### src/rtl/inport_capture_pkg.sv
// Shared definitions for the inport capture path: debounce state encoding
// and the default sizing of the switch word, debounce window and FIFO.
package inport_capture_pkg;

    localparam int DEF_DATA_WIDTH      = 32;
    localparam int DEF_DEBOUNCE_CYCLES = 16;
    localparam int DEF_FIFO_DEPTH      = 4;

    typedef enum logic [1:0] {
        ST_IDLE         = 2'd0,
        ST_PRESS_WAIT   = 2'd1,
        ST_PRESSED      = 2'd2,
        ST_RELEASE_WAIT = 2'd3
    } db_state_t;

endpackage

### src/rtl/inport_capture_button_debouncer.sv
// Two-flop synchronizer plus debounce FSM for the load button; emits a
// registered single-cycle pulse once per debounced press.
module button_debouncer
    import inport_capture_pkg::*;
#(
    parameter int DEBOUNCE_CYCLES = DEF_DEBOUNCE_CYCLES
) (
    input  logic clk,
    input  logic in_reset,
    input  logic in_button,
    output logic out_press
);

    localparam int CW = $clog2(DEBOUNCE_CYCLES);
    localparam logic [CW-1:0] LAST = CW'(DEBOUNCE_CYCLES - 1);

    logic          r_btn_meta;
    logic          r_btn_sync;
    db_state_t     r_state;
    logic [CW-1:0] r_cnt;
    logic          r_press;

    db_state_t     w_state_next;
    logic [CW-1:0] w_cnt_next;
    logic          w_press;

    // NOTE: sequential state uses non-blocking assignments so every flop
    // samples pre-edge values regardless of statement order.
    always_ff @(posedge clk) begin
        if (!in_reset) begin
            r_btn_meta <= 1'b0;
            r_btn_sync <= 1'b0;
            r_state    <= ST_IDLE;
            r_cnt      <= '0;
            r_press    <= 1'b0;
        end else begin
            r_btn_meta <= in_button;
            r_btn_sync <= r_btn_meta;
            r_state    <= w_state_next;
            r_cnt      <= w_cnt_next;
            r_press    <= w_press;
        end
    end

    // NOTE: defaults first so no path through the case infers a latch.
    always_comb begin
        w_state_next = r_state;
        w_cnt_next   = r_cnt;
        w_press      = 1'b0;
        unique case (r_state)
            ST_IDLE: begin
                if (r_btn_sync) begin
                    w_state_next = ST_PRESS_WAIT;
                    w_cnt_next   = CW'(1);
                end
            end
            ST_PRESS_WAIT: begin
                if (!r_btn_sync) begin
                    w_state_next = ST_IDLE;
                    w_cnt_next   = '0;
                end else if (r_cnt == LAST) begin
                    w_state_next = ST_PRESSED;
                    w_cnt_next   = '0;
                    w_press      = 1'b1;
                end else begin
                    w_cnt_next = r_cnt + CW'(1);
                end
            end
            ST_PRESSED: begin
                if (!r_btn_sync) begin
                    w_state_next = ST_RELEASE_WAIT;
                    w_cnt_next   = CW'(1);
                end
            end
            ST_RELEASE_WAIT: begin
                if (r_btn_sync) begin
                    w_state_next = ST_PRESSED;
                    w_cnt_next   = '0;
                end else if (r_cnt == LAST) begin
                    w_state_next = ST_IDLE;
                    w_cnt_next   = '0;
                end else begin
                    w_cnt_next = r_cnt + CW'(1);
                end
            end
            default: begin
                w_state_next = ST_IDLE;
                w_cnt_next   = '0;
            end
        endcase
    end

    assign out_press = r_press;

endmodule

### src/rtl/inport_capture.sv
// Inport producer: synchronizes switches, captures them on each debounced
// load press into a first-word fall-through FIFO popped by CPU read edges.
module inport_capture
    import inport_capture_pkg::*;
#(
    parameter int DATA_WIDTH      = DEF_DATA_WIDTH,
    parameter int DEBOUNCE_CYCLES = DEF_DEBOUNCE_CYCLES,
    parameter int FIFO_DEPTH      = DEF_FIFO_DEPTH
) (
    input  logic                          clk,
    input  logic                          in_reset,
    input  logic [DATA_WIDTH-1:0]         in_switches,
    input  logic                          in_load_button,
    input  logic                          in_inport_read,
    input  logic                          in_clear_overflow,
    output logic [DATA_WIDTH-1:0]         out_inport_data,
    output logic                          out_data_valid,
    output logic                          out_fifo_full,
    output logic                          out_overflow,
    output logic [$clog2(FIFO_DEPTH):0]   out_count
);

    localparam int AW   = $clog2(FIFO_DEPTH);
    localparam int CNTW = AW + 1;

    logic [DATA_WIDTH-1:0] r_sw_meta;
    logic [DATA_WIDTH-1:0] r_sw_sync;
    logic [DATA_WIDTH-1:0] r_sw_hold;
    logic [DATA_WIDTH-1:0] r_mem [FIFO_DEPTH];
    logic [AW-1:0]         r_wr_ptr;
    logic [AW-1:0]         r_rd_ptr;
    logic [CNTW-1:0]       r_count;
    logic                  r_read_d;
    logic [DATA_WIDTH-1:0] r_data;
    logic                  r_valid;
    logic                  r_full;
    logic                  r_overflow;

    logic                  w_press;
    logic                  w_pop;
    logic                  w_full_now;
    logic                  w_push_ok;
    logic                  w_drop;
    logic [AW-1:0]         w_rd_ptr_next;
    logic [CNTW-1:0]       w_after_pop;
    logic [CNTW-1:0]       w_count_next;
    logic [DATA_WIDTH-1:0] w_head;

    button_debouncer #(
        .DEBOUNCE_CYCLES (DEBOUNCE_CYCLES)
    ) u_debouncer (
        .clk       (clk),
        .in_reset  (in_reset),
        .in_button (in_load_button),
        .out_press (w_press)
    );

    assign w_pop         = in_inport_read & ~r_read_d & (r_count != '0);
    assign w_full_now    = (r_count == CNTW'(FIFO_DEPTH));
    assign w_push_ok     = w_press & (~w_full_now | w_pop);
    assign w_drop        = w_press & w_full_now & ~w_pop;
    assign w_rd_ptr_next = r_rd_ptr + AW'(w_pop);
    assign w_after_pop   = r_count - CNTW'(w_pop);
    assign w_count_next  = w_after_pop + CNTW'(w_push_ok);

    // Head of the next cycle; a write into an otherwise empty FIFO bypasses memory.
    always_comb begin
        w_head = r_data;
        if (w_push_ok && (w_after_pop == '0)) begin
            w_head = r_sw_hold;
        end else if (w_count_next != '0) begin
            w_head = r_mem[w_rd_ptr_next];
        end
    end

    always_ff @(posedge clk) begin
        if (!in_reset) begin
            r_sw_meta  <= '0;
            r_sw_sync  <= '0;
            r_sw_hold  <= '0;
            r_wr_ptr   <= '0;
            r_rd_ptr   <= '0;
            r_count    <= '0;
            r_read_d   <= 1'b0;
            r_data     <= '0;
            r_valid    <= 1'b0;
            r_full     <= 1'b0;
            r_overflow <= 1'b0;
        end else begin
            r_sw_meta  <= in_switches;
            r_sw_sync  <= r_sw_meta;
            r_sw_hold  <= r_sw_sync;
            r_wr_ptr   <= r_wr_ptr + AW'(w_push_ok);
            r_rd_ptr   <= w_rd_ptr_next;
            r_count    <= w_count_next;
            r_read_d   <= in_inport_read;
            r_data     <= w_head;
            r_valid    <= (w_count_next != '0);
            r_full     <= (w_count_next == CNTW'(FIFO_DEPTH));
            if (w_drop) begin
                r_overflow <= 1'b1;
            end else if (in_clear_overflow) begin
                r_overflow <= 1'b0;
            end
        end
    end

    // NOTE: storage is not reset; occupancy and pointers alone define validity.
    always_ff @(posedge clk) begin
        if (w_push_ok) begin
            r_mem[r_wr_ptr] <= r_sw_hold;
        end
    end

    assign out_inport_data = r_data;
    assign out_data_valid  = r_valid;
    assign out_fifo_full   = r_full;
    assign out_overflow    = r_overflow;
    assign out_count       = r_count;

endmodule

### config.mk
export PLATFORM = ihp-sg13g2
export DESIGN_NAME = inport_capture
export DESIGN_NICKNAME = d
export VERILOG_FILES = /design/src/rtl/inport_capture_pkg.sv /design/src/rtl/inport_capture_button_debouncer.sv /design/src/rtl/inport_capture.sv
export SDC_FILE = /design/constraint.sdc
export NUM_CORES = 1
export LEC_CHECK = 0
export BUFFER_PORTS_ARGS = -buffer_cell sg13g2_buf_2
export CAP_MARGIN = 25
export CORE_MARGIN = 20
export CORE_UTILIZATION = 55
export DETAILED_ROUTE_END_ITERATION = 16
export HOLD_SLACK_MARGIN = 0.02
export PLACE_DENSITY = 0.74
export SLEW_MARGIN = 20
export SYNTH_ARGS = -nofsm -noshare
export SYNTH_HDL_FRONTEND = slang
export SYNTH_SLANG_ARGS = --single-unit
### constraint.sdc
create_clock -name clk -period 1.7 [get_ports clk]
set_clock_uncertainty 0.1 [all_clocks]
set_input_delay 0.34 -clock clk [delete_from_list [all_inputs] [get_ports clk]]
set_output_delay 0.34 -clock clk [all_outputs]
set_load 0.01 [all_outputs]
Word-level counts from Yosys, hierarchy flattened
Memories as Yosys holds them, arrays and structs flattened.
Cells that the tools add are included.
{ "word_totals": {"ff_bits": 148, "latch_bits": 0, "ram_bits": 128, "romBits": 0, "inputBits": 37, "out_inout_bits": 38, "elab_cells": 71, "memories": 1} }
{ "classes": {"n_addsub": 5, "multipliers": 0, "div_mod_pow": 0, "order_cmp": 0, "n_eq_ne": 10, "n_shift": 0, "n_mux": 20, "bitwise_logic": 9, "reduce_logical": 10} }
{ "mem_list": {"columns": ["name", "words", "width", "read_ports", "rd_clocked_by_memory_dff", "write_ports", "line_no", "text"], "rows": [
  ["r_mem", 4, 32, 1, 0, 1, "inport_capture.sv:29", "logic [DATA_WIDTH-1:0] r_mem [FIFO_DEPTH];"]
]} }
{ "op_table": {"columns": ["op", "n"], "rows": [
  ["32-bit 2-to-1 mux", 2],
  ["4-bit 2-to-1 mux", 5],
  ["4-bit case mux with 4 select lines", 1],
  ["2-bit 2-to-1 mux", 6],
  ["2-bit case mux with 4 select lines", 1],
  ["3-bit == test (second input constant)", 2],
  ["3-bit nonzero test", 2],
  ["1-bit AND", 5],
  ["1-bit 2-to-1 mux", 5],
  ["2-bit by 1-bit adder with 2-bit output", 2],
  ["4-bit by 1-bit adder with 4-bit output (second input constant)", 1],
  ["2-bit == test (second input constant)", 2],
  ["4-bit == test (second input constant)", 1],
  ["4-bit AND reduction", 1],
  ["2-bit nonzero test", 2],
  ["3-bit by 1-bit adder with 3-bit output", 1],
  ["3-bit logical NOT", 1],
  ["3-bit by 1-bit != test with 1-bit output (second input constant)", 1],
  ["3-bit != test (second input constant)", 1],
  ["1-bit NOT", 3],
  ["3-bit AND reduction", 1],
  ["3-bit by 1-bit subtractor with 3-bit output", 1],
  ["2-bit by 1-bit == test with 1-bit output (second input constant)", 1],
  ["2-bit logical NOT", 1],
  ["5 further kinds", 5]
]} }

Depth between registers and ports, before layout
Gate-level depths: netlist of run 1.
{ "logic_depth": {"word_depth": 9, "depth_mapped": 9, "depth_no_buf": 5} }

Modules after synthesis
A second synthesis of run 1 with hierarchy kept.
{ "hier_totals": {"hier_cells": 1067, "area_unflattened_um2": 23040.9} }
{ "by_module_without_submodules": {"columns": ["mod", "instances", "cells_each", "area_each_um2", "seq_area_each_um2"], "rows": [
  ["inport_capture", 1, 1029, 22295.2, 13080.0],
  ["button_debouncer", 1, 38, 745.7, 440.9]
]} }

Least setup slack after synthesis of run 1
OpenSTA, ideal clock, no wires.
{ "synth_path": {"path_type": "input -> register", "start": "in in_inport_read", "end": "mem r_mem[0][10] (netlist bit)", "setup_ps": 122, "t_arrival_ps": 1142, "t_required_ps": 1478, "setup_slack_ps": 336, "path_stages": 6, "n_path_buf": 2, "path_cell_list": "nand2b_1 > buf_4 > a21o_1 > nor3_2 > buf_8 > mux2_1"} }
{ "synth_via": {"elab_chain_cells": 6} }
{ "synth_rtl": {"columns": ["element", "line_no", "text"], "rows": [
  ["start, declared", "inport_capture.sv:14", "input logic in_inport_read,"],
  ["1-bit AND (2 in a row)", "inport_capture.sv:58", "assign w_pop = in_inport_read & ~r_read_d & (r_count != '0);"],
  ["1-bit OR", "inport_capture.sv:60", "assign w_push_ok = w_press & (~w_full_now | w_pop);"],
  ["1-bit AND", "inport_capture.sv:60", null],
  ["1-bit 2-to-1 mux", "inport_capture.sv:110", "if (w_push_ok) begin"],
  ["1-bit 2-to-1 mux (not written as such)", "inport_capture.sv:111", "r_mem[r_wr_ptr] <= r_sw_hold;"],
  ["end, declared", "inport_capture.sv:29", null]
]} }
Every way passes these cells.

Worst setup path in the final report of run 1
{ "layout_path": {"start": "reg r_count[1], in the netlist out_count[1]", "end": "mem r_mem[2][19] (netlist bit)"} }
{ "layout_via": {"elab_chain_cells": 6, "elab_cells_between_ends": 8, "cone_classes": "eq/ne: 1; mux: 2; bitwise: 4; reduce/logical: 1"} }
{ "layout_rtl": {"columns": ["element", "line_no", "text"], "rows": [
  ["start, declared", "inport_capture.sv:32", "logic [CNTW-1:0] r_count;"],
  ["start signal, assigned", "inport_capture.sv:95", "r_count <= w_count_next;"],
  ["3-bit nonzero test / 3-bit == test (equally long branches)", "inport_capture.sv:58, inport_capture.sv:59", null],
  ["1-bit AND / 1-bit NOT (equally long branches)", "inport_capture.sv:58, inport_capture.sv:60", null],
  ["1-bit OR *", "inport_capture.sv:60", null],
  ["1-bit AND *", "inport_capture.sv:60", null],
  ["1-bit 2-to-1 mux *", "inport_capture.sv:110", null],
  ["1-bit 2-to-1 mux (not written as such) *", "inport_capture.sv:111", null]
]} }
Mark *: on every way between the ends. The rest lies on a longest branch, timed or not.

==> results by group, run 1 <==
STA
  • Slew headroom: 0.904
  • Worst hold slack: 96.6 ps
  • Post-layout min period: 1510 ps
  • Worst-Margin Slew: 241 ps
  • Final hold vios: 0
  • Final Cycle Share: 0.890
  • Max-fanout violation count: 0
  • Setup Total Neg Slack: 0 ps
  • Final setup viols: 0
  • RSZ-0062 raised after global routing: false
  • Achievable Freq: 661 MHz
  • Fin. max-slew vios: 0

Run status
  • Status: finished clean

Route
  • Avg WL per Cell: 24.0 µm
  • Final WL: 34.5 mm
  • Via count: 7,966
  • DR DRC count: 0
  • Iter 0 DRT Violations: 399
  • DRT Pass-1 Iters: 5
  • Post-route ant nets: 0
  • Via/cell ratio: 5.54

Die
  • Core ar.: 0.0395 mm²
  • Io pins: 75
  • Die W: 242 µm
  • Die Height: 242 µm
  • Initial Util: 0.565
  • Tap cell instance count: 0
  • Die area: 0.0584 mm²
  • Row cnt: 52

Power and ir drop
  • Peak supply drop: 10,300 µV
  • Pleak: 957 nW
  • P per Cell Area: 544 mW/mm²
  • Total power: 14.8 mW

Final layout
  • Most frequent cells in the layout: dfrbpq_1, tiehi, mux2_1
  • Fin nets: 1,471
  • # diodes: 0
  • Fraction of layout cells with a size suffix above 1: 0.134
  • Final cell count without fillers: 1,438
  • Area growth, synth to finish: 21.4%

Clock tree
  • TritonCTS clock tree: done
  • CTS clk-pin slew, worst paths: 30 ps
  • Post-CTS sizing: 0
  • CTS hold repair buffers: 0
  • CTS buffer count: 44
  • CTS Buffer Depth: 3
  • CTS sink count: 276
  • Max H-tree Level: 3
  • Post-CTS setup repair buffer count: 0
  • CTS root buf: buf_8
  • Clock Latency Late Sink: 300 ps

Synth
  • Synthesized cell area: 0.0223 mm²
  • Most used flip-flop cell after synthesis: dfrbpq_1
  • Seq cells post-synth: 276
  • Distinct cells, synth: 34
  • Top cells by area, synth: dfrbpq_1, mux2_1, and2_1, nand3_1, a221oi_1
  • Mapped Cells: 997
  • Post-synth top area share: 0.605
  • Syn_area_per_cell: 22.4 µm²
  • Yosys top cell by area: dfrbpq_1
  • Synth warn: 1
  • Register area share after synthesis: 0.605

Place
  • Count of input and output buffers: 74
  • Post-DP HPWL: 25.9 mm
  • Final GP Congestion: 0.515
  • Cells after DPL: 1,388

Global route
  • Global-route wire length before repair: 55.2 mm
  • Largest net degree at the start of global routing: 9
  • Grt ovf: 0
  • Overall global routing resource usage: 0.0792
  • Vias in the first global route: 8,507
  • Antenna violations before repair: 0

Critical path
  • Setup crit end kind: flip-flop
  • Startpoint Class: flip-flop
  • Crit-path max FO: 8
  • CP arrival: 1590 ps
  • Crit Path Class: flip-flop to flip-flop
  • Required @ worst endpoint: 1780 ps

Job
  • Max-cap violations: 0

Min path
  • Worst min-delay path class: input port to flip-flop
## routing by layer
| layer | wire length [µm] | share of wire | vias to the layer above | track usage |
|---|---|---|---|---|
| Metal4 | 803 | 0.023 | 0 | 0.000823 |
| Metal3 | 16200 | 0.47 | 141 | 0.138 |
| Metal5 | 0 | 0 | - | 0 |
| Metal1 | - | - | 4381 | - |
| Metal2 | 17500 | 0.51 | 3444 | 0.183 |
## worst paths after layout
| check | cells past startpoint | endpoint | slack (ps) | start |
|---|---|---|---|---|
| max | 6 | r_mem[2][19] | 190 | out_count[1] |
| min | 2 | r_sw_meta[30] | 100 | in_switches[30] |
| max reg2reg | 6 | r_mem[2][19] | 190 | out_count[1] |
| min reg2reg | 1 | r_sw_hold[3] | 150 | r_sw_sync[3] |
## cell usage after synthesis (4+ instances only)
master and number:
buf_1 33, nand3_1 101, a22oi_1 35, dfrbpq_1 276, buf_8 24, buf_4 9
a21oi_1 32, nor2_2 6, nor2_1 23, o21ai_1 22, mux2_2 8, nor2b_1 27
xnor2_1 4, a21o_1 21, inv_1 7, and2_1 102, and3_1 5, nor3_1 4
nand2_1 9, nor3_2 4, mux2_1 154, or3_1 20, a221oi_1 39, buf_2 18
## worst max-delay path, stage by stage, from the launching register on
cell and delay (ps):
dfrbpq_1 260, nand2b_2 140, nor2_2 70, a21oi_2 170
and3_1 220, buf_1 220, mux2_1 210
## kinds of logic (layout without fill, tap and decap cells)
group,after synthesis,in the layout,share of synthesized area
AOI/OAI and AO/OA,151,151,0.0775
xor gates and xnor gates,6,6,0.00390
buffers and inverters,92,258,0.0514
DFF,276,276,0.605
muxes,162,162,0.132
other,1,276,0.000325
and+or+nand+nor,309,309,0.130
## state kept, by name, summed over array words and instances, names as in the netlist
register / count
out_fifo_full: 1
r_wr_ptr: 2
out_inport_data: 32
r_sw_sync: 32
r_read_d: 1
r_mem: 128
u_debouncer.r_btn_sync: 1
out_overflow: 1
out_count: 3
r_sw_hold: 32
u_debouncer.r_btn_meta: 1
r_rd_ptr: 2
r_sw_meta: 32
u_debouncer.out_press: 1
u_debouncer.r_cnt: 4
u_debouncer.r_state: 2
out_data_valid: 1
## where the power goes
part           switching, mW  internal, mW
clock network           1.84          3.80
registers             0.0312          8.90
logic                  0.127        0.0646
total                   2.00          12.8
## metrics by stage
step / utilization / setup WS (ps) / area (µm²)
3_5_place_dp: 0.635 / 37.5 / 25100
3_3_place_gp: 0.635 / 75.9 / 25100
2_1_floorplan: - / 336 / 24300
5_1_grt: 0.686 / 47.5 / 27100
4_1_cts: 0.686 / 179 / 27100
6_report: 0.686 / 186 / 27100
## cell type report
type / count / area, µm²
tie: 276 / 2000
multi-input combinational: 628 / 7670
timing repair buffer: 200 / 1840
fill: 1782 / 12400
inverter: 8 / 49.0
sequential: 276 / 13500
clock inverter: 1 / 10.9
clock buffer: 49 / 2030
Power figures use the tool's default switching activity.
==> inputs of run 2 (changes only) <==
--- a/config.mk
+++ b/config.mk
@@ -7,6 +7,7 @@
 export LEC_CHECK = 0
 export BUFFER_PORTS_ARGS = -buffer_cell sg13g2_buf_2
 export CAP_MARGIN = 25
+export CORE_ASPECT_RATIO = 1.2
 export CORE_MARGIN = 20
 export CORE_UTILIZATION = 55
 export DETAILED_ROUTE_END_ITERATION = 16
==> run 2 against run 1 <==
Compared with the run above:
- clock-buffer cell count did not move
- non-clock buffer count rose by 3
- total power rose by 0.21%
- global-route usage rose by 0.24 points
- worst hold slack got worse by 9.4 ps
- critical path type unchanged
- largest cell class unchanged
==> results by group, run 2 (synthesis results as in run 1) <==
Place
  • Final GP Congestion: 0.513
  • Post-DP Area: 0.0252 mm²
  • Place WS: 74.2 ps
  • Post-DP HPWL: 27.0 mm
  • Count of input and output buffers: 74

STA
  • Worst-Margin Slew: 438 ps
  • Final setup viols: 0
  • RSZ-0062 raised after global routing: false
  • Achievable Freq: 645 MHz
  • Worst hold slack: 87.3 ps
  • Fin. max-slew vios: 0
  • Final WS setup: 149 ps
  • Final hold vios: 0
  • Setup Total Neg Slack: 0 ps
  • Slew headroom: 0.826
  • Post-layout min period: 1550 ps
  • Max-fanout violation count: 0
  • Final Cycle Share: 0.912

Die
  • Die Height: 261 µm
  • Io pins: 75
  • Row cnt: 57
  • Initial Util: 0.564
  • Die area: 0.0584 mm²
  • Die W: 224 µm
  • Tap cell instance count: 0
  • Core ar.: 0.0396 mm²

Global route
  • Metal3 usage: 0.126
  • Global-route wire length before repair: 56.7 mm
  • Vias in the first global route: 8,427
  • Metal4 Usage GRT: 0.00247
  • Metal2 Use GR: 0.207
  • Overall global routing resource usage: 0.0816
  • Antenna violations before repair: 0
  • Grt ovf: 0
  • GRT busiest layer: Metal2
  • Largest net degree at the start of global routing: 9

Route
  • Via count: 7,940
  • DRT Pass-1 Iters: 5
  • Iter 0 DRT Violations: 436
  • Via/cell ratio: 5.51
  • Metal4 Wirelength: 1.01 mm
  • Metal3 wire len: 15.1 mm
  • WL Metal2: 19.6 mm
  • Avg WL per Cell: 24.8 µm
  • Post-route ant nets: 0
  • DR DRC count: 0
  • Final WL: 35.7 mm

Power and ir drop
  • P_int: 12.8 mW
  • Pleak: 955 nW
  • Clock share of power: 0.383
  • Peak supply drop: 7770 µV
  • P per Cell Area: 543 mW/mm²
  • Sw frac: 0.137
  • Comb pwr share: 0.013
  • Psw: 2.03 mW
  • Part of the power in registers: 0.603

Min path
  • Worst Hold Launch: in_switches[14]
  • Worst min-delay path class: input port to flip-flop
  • Hold Path Stages: 2

Job
  • Max-cap violations: 0

Clock tree
  • CTS root buf: buf_8
  • CTS hold repair buffers: 0
  • CTS buffer count: 44
  • CTS clk-pin slew, worst paths: 20 ps
  • CTS Buffer Depth: 3
  • CTS sink count: 276
  • Max H-tree Level: 3
  • Clock Latency Late Sink: 310 ps
  • Post-CTS setup repair buffer count: 0
  • TritonCTS clock tree: done
  • Post-CTS sizing: 0

Critical path
  • Crit-path max FO: 8
  • R2R cell count: 6
  • Startpoint Class: flip-flop
  • FF-to-FF Start: out_count[0]
  • Worst setup startpoint: out_count[0]
  • Setup crit end kind: flip-flop
  • Crit Path Class: flip-flop to flip-flop
  • Required @ worst endpoint: 1790 ps
  • CP arrival: 1640 ps

Final layout
  • Final core utilization: 0.688
  • Reg with most FFs: r_mem
  • Fill count: 1,779
  • Most frequent cells in the layout: dfrbpq_1, tiehi, mux2_1
  • Area growth, synth to finish: 22.0%
  • Fraction of layout cells with a size suffix above 1: 0.137
  • Fin nets: 1,474
  • Fin area: 0.0273 mm²
  • Max FFs per register: 128
  • # diodes: 0

Run status
  • Status: finished clean
-- run 2: layout make-up --
class                           instances  area, µm²  share of cell area
Sequential cell                       276      13500               0.496
Multi-Input combinational cell        628       7670               0.281
Clock buffer                           49       2030              0.0743
Tie cell                              276       2000              0.0735
Timing Repair Buffer                  203       1980              0.0726
Inverter                                8       49.0             0.00180
Clock inverter                          1       10.9            0.000399
-- run 2: per-stage QoR --
stage	cells	power (mW)
floorplan	1272	9.12
global placement	1391	9.18
detailed placement	1391	9.18
CTS	1441	14.8
global route	1441	15.1
finish	1441	14.8
-- run 2: worst paths after layout --
kind                         to  slack [ps]
max          out_inport_data[2]         150
min               r_sw_meta[14]          90
max reg2reg  out_inport_data[2]         150
min reg2reg       r_sw_hold[12]         160
-- run 2: layer usage --
metal   vias up  part of all wire
Metal5        -          0.000028
Metal4        2             0.028
Metal3      149              0.42
Metal2     3393              0.55
Metal1     4396                 -
-- run 2: worst max-delay path: stages (launching register included) --
cell and delay (ps):
dfrbpq_1 250, or3_1 200, a21oi_1 360, buf_4 250, a221oi_1 90, or3_1 150, nand3_1 40
-- run 2: power by group through the flow --
stage / clock network, mW / registers (mW) / logic, mW
floorplan: 0 / 8.98 / 0.137
global placement: 0 / 8.99 / 0.184
detailed placement: 0 / 9.00 / 0.187
CTS: 5.74 / 8.93 / 0.187
global route: 5.95 / 8.93 / 0.227
finish: 5.67 / 8.93 / 0.197
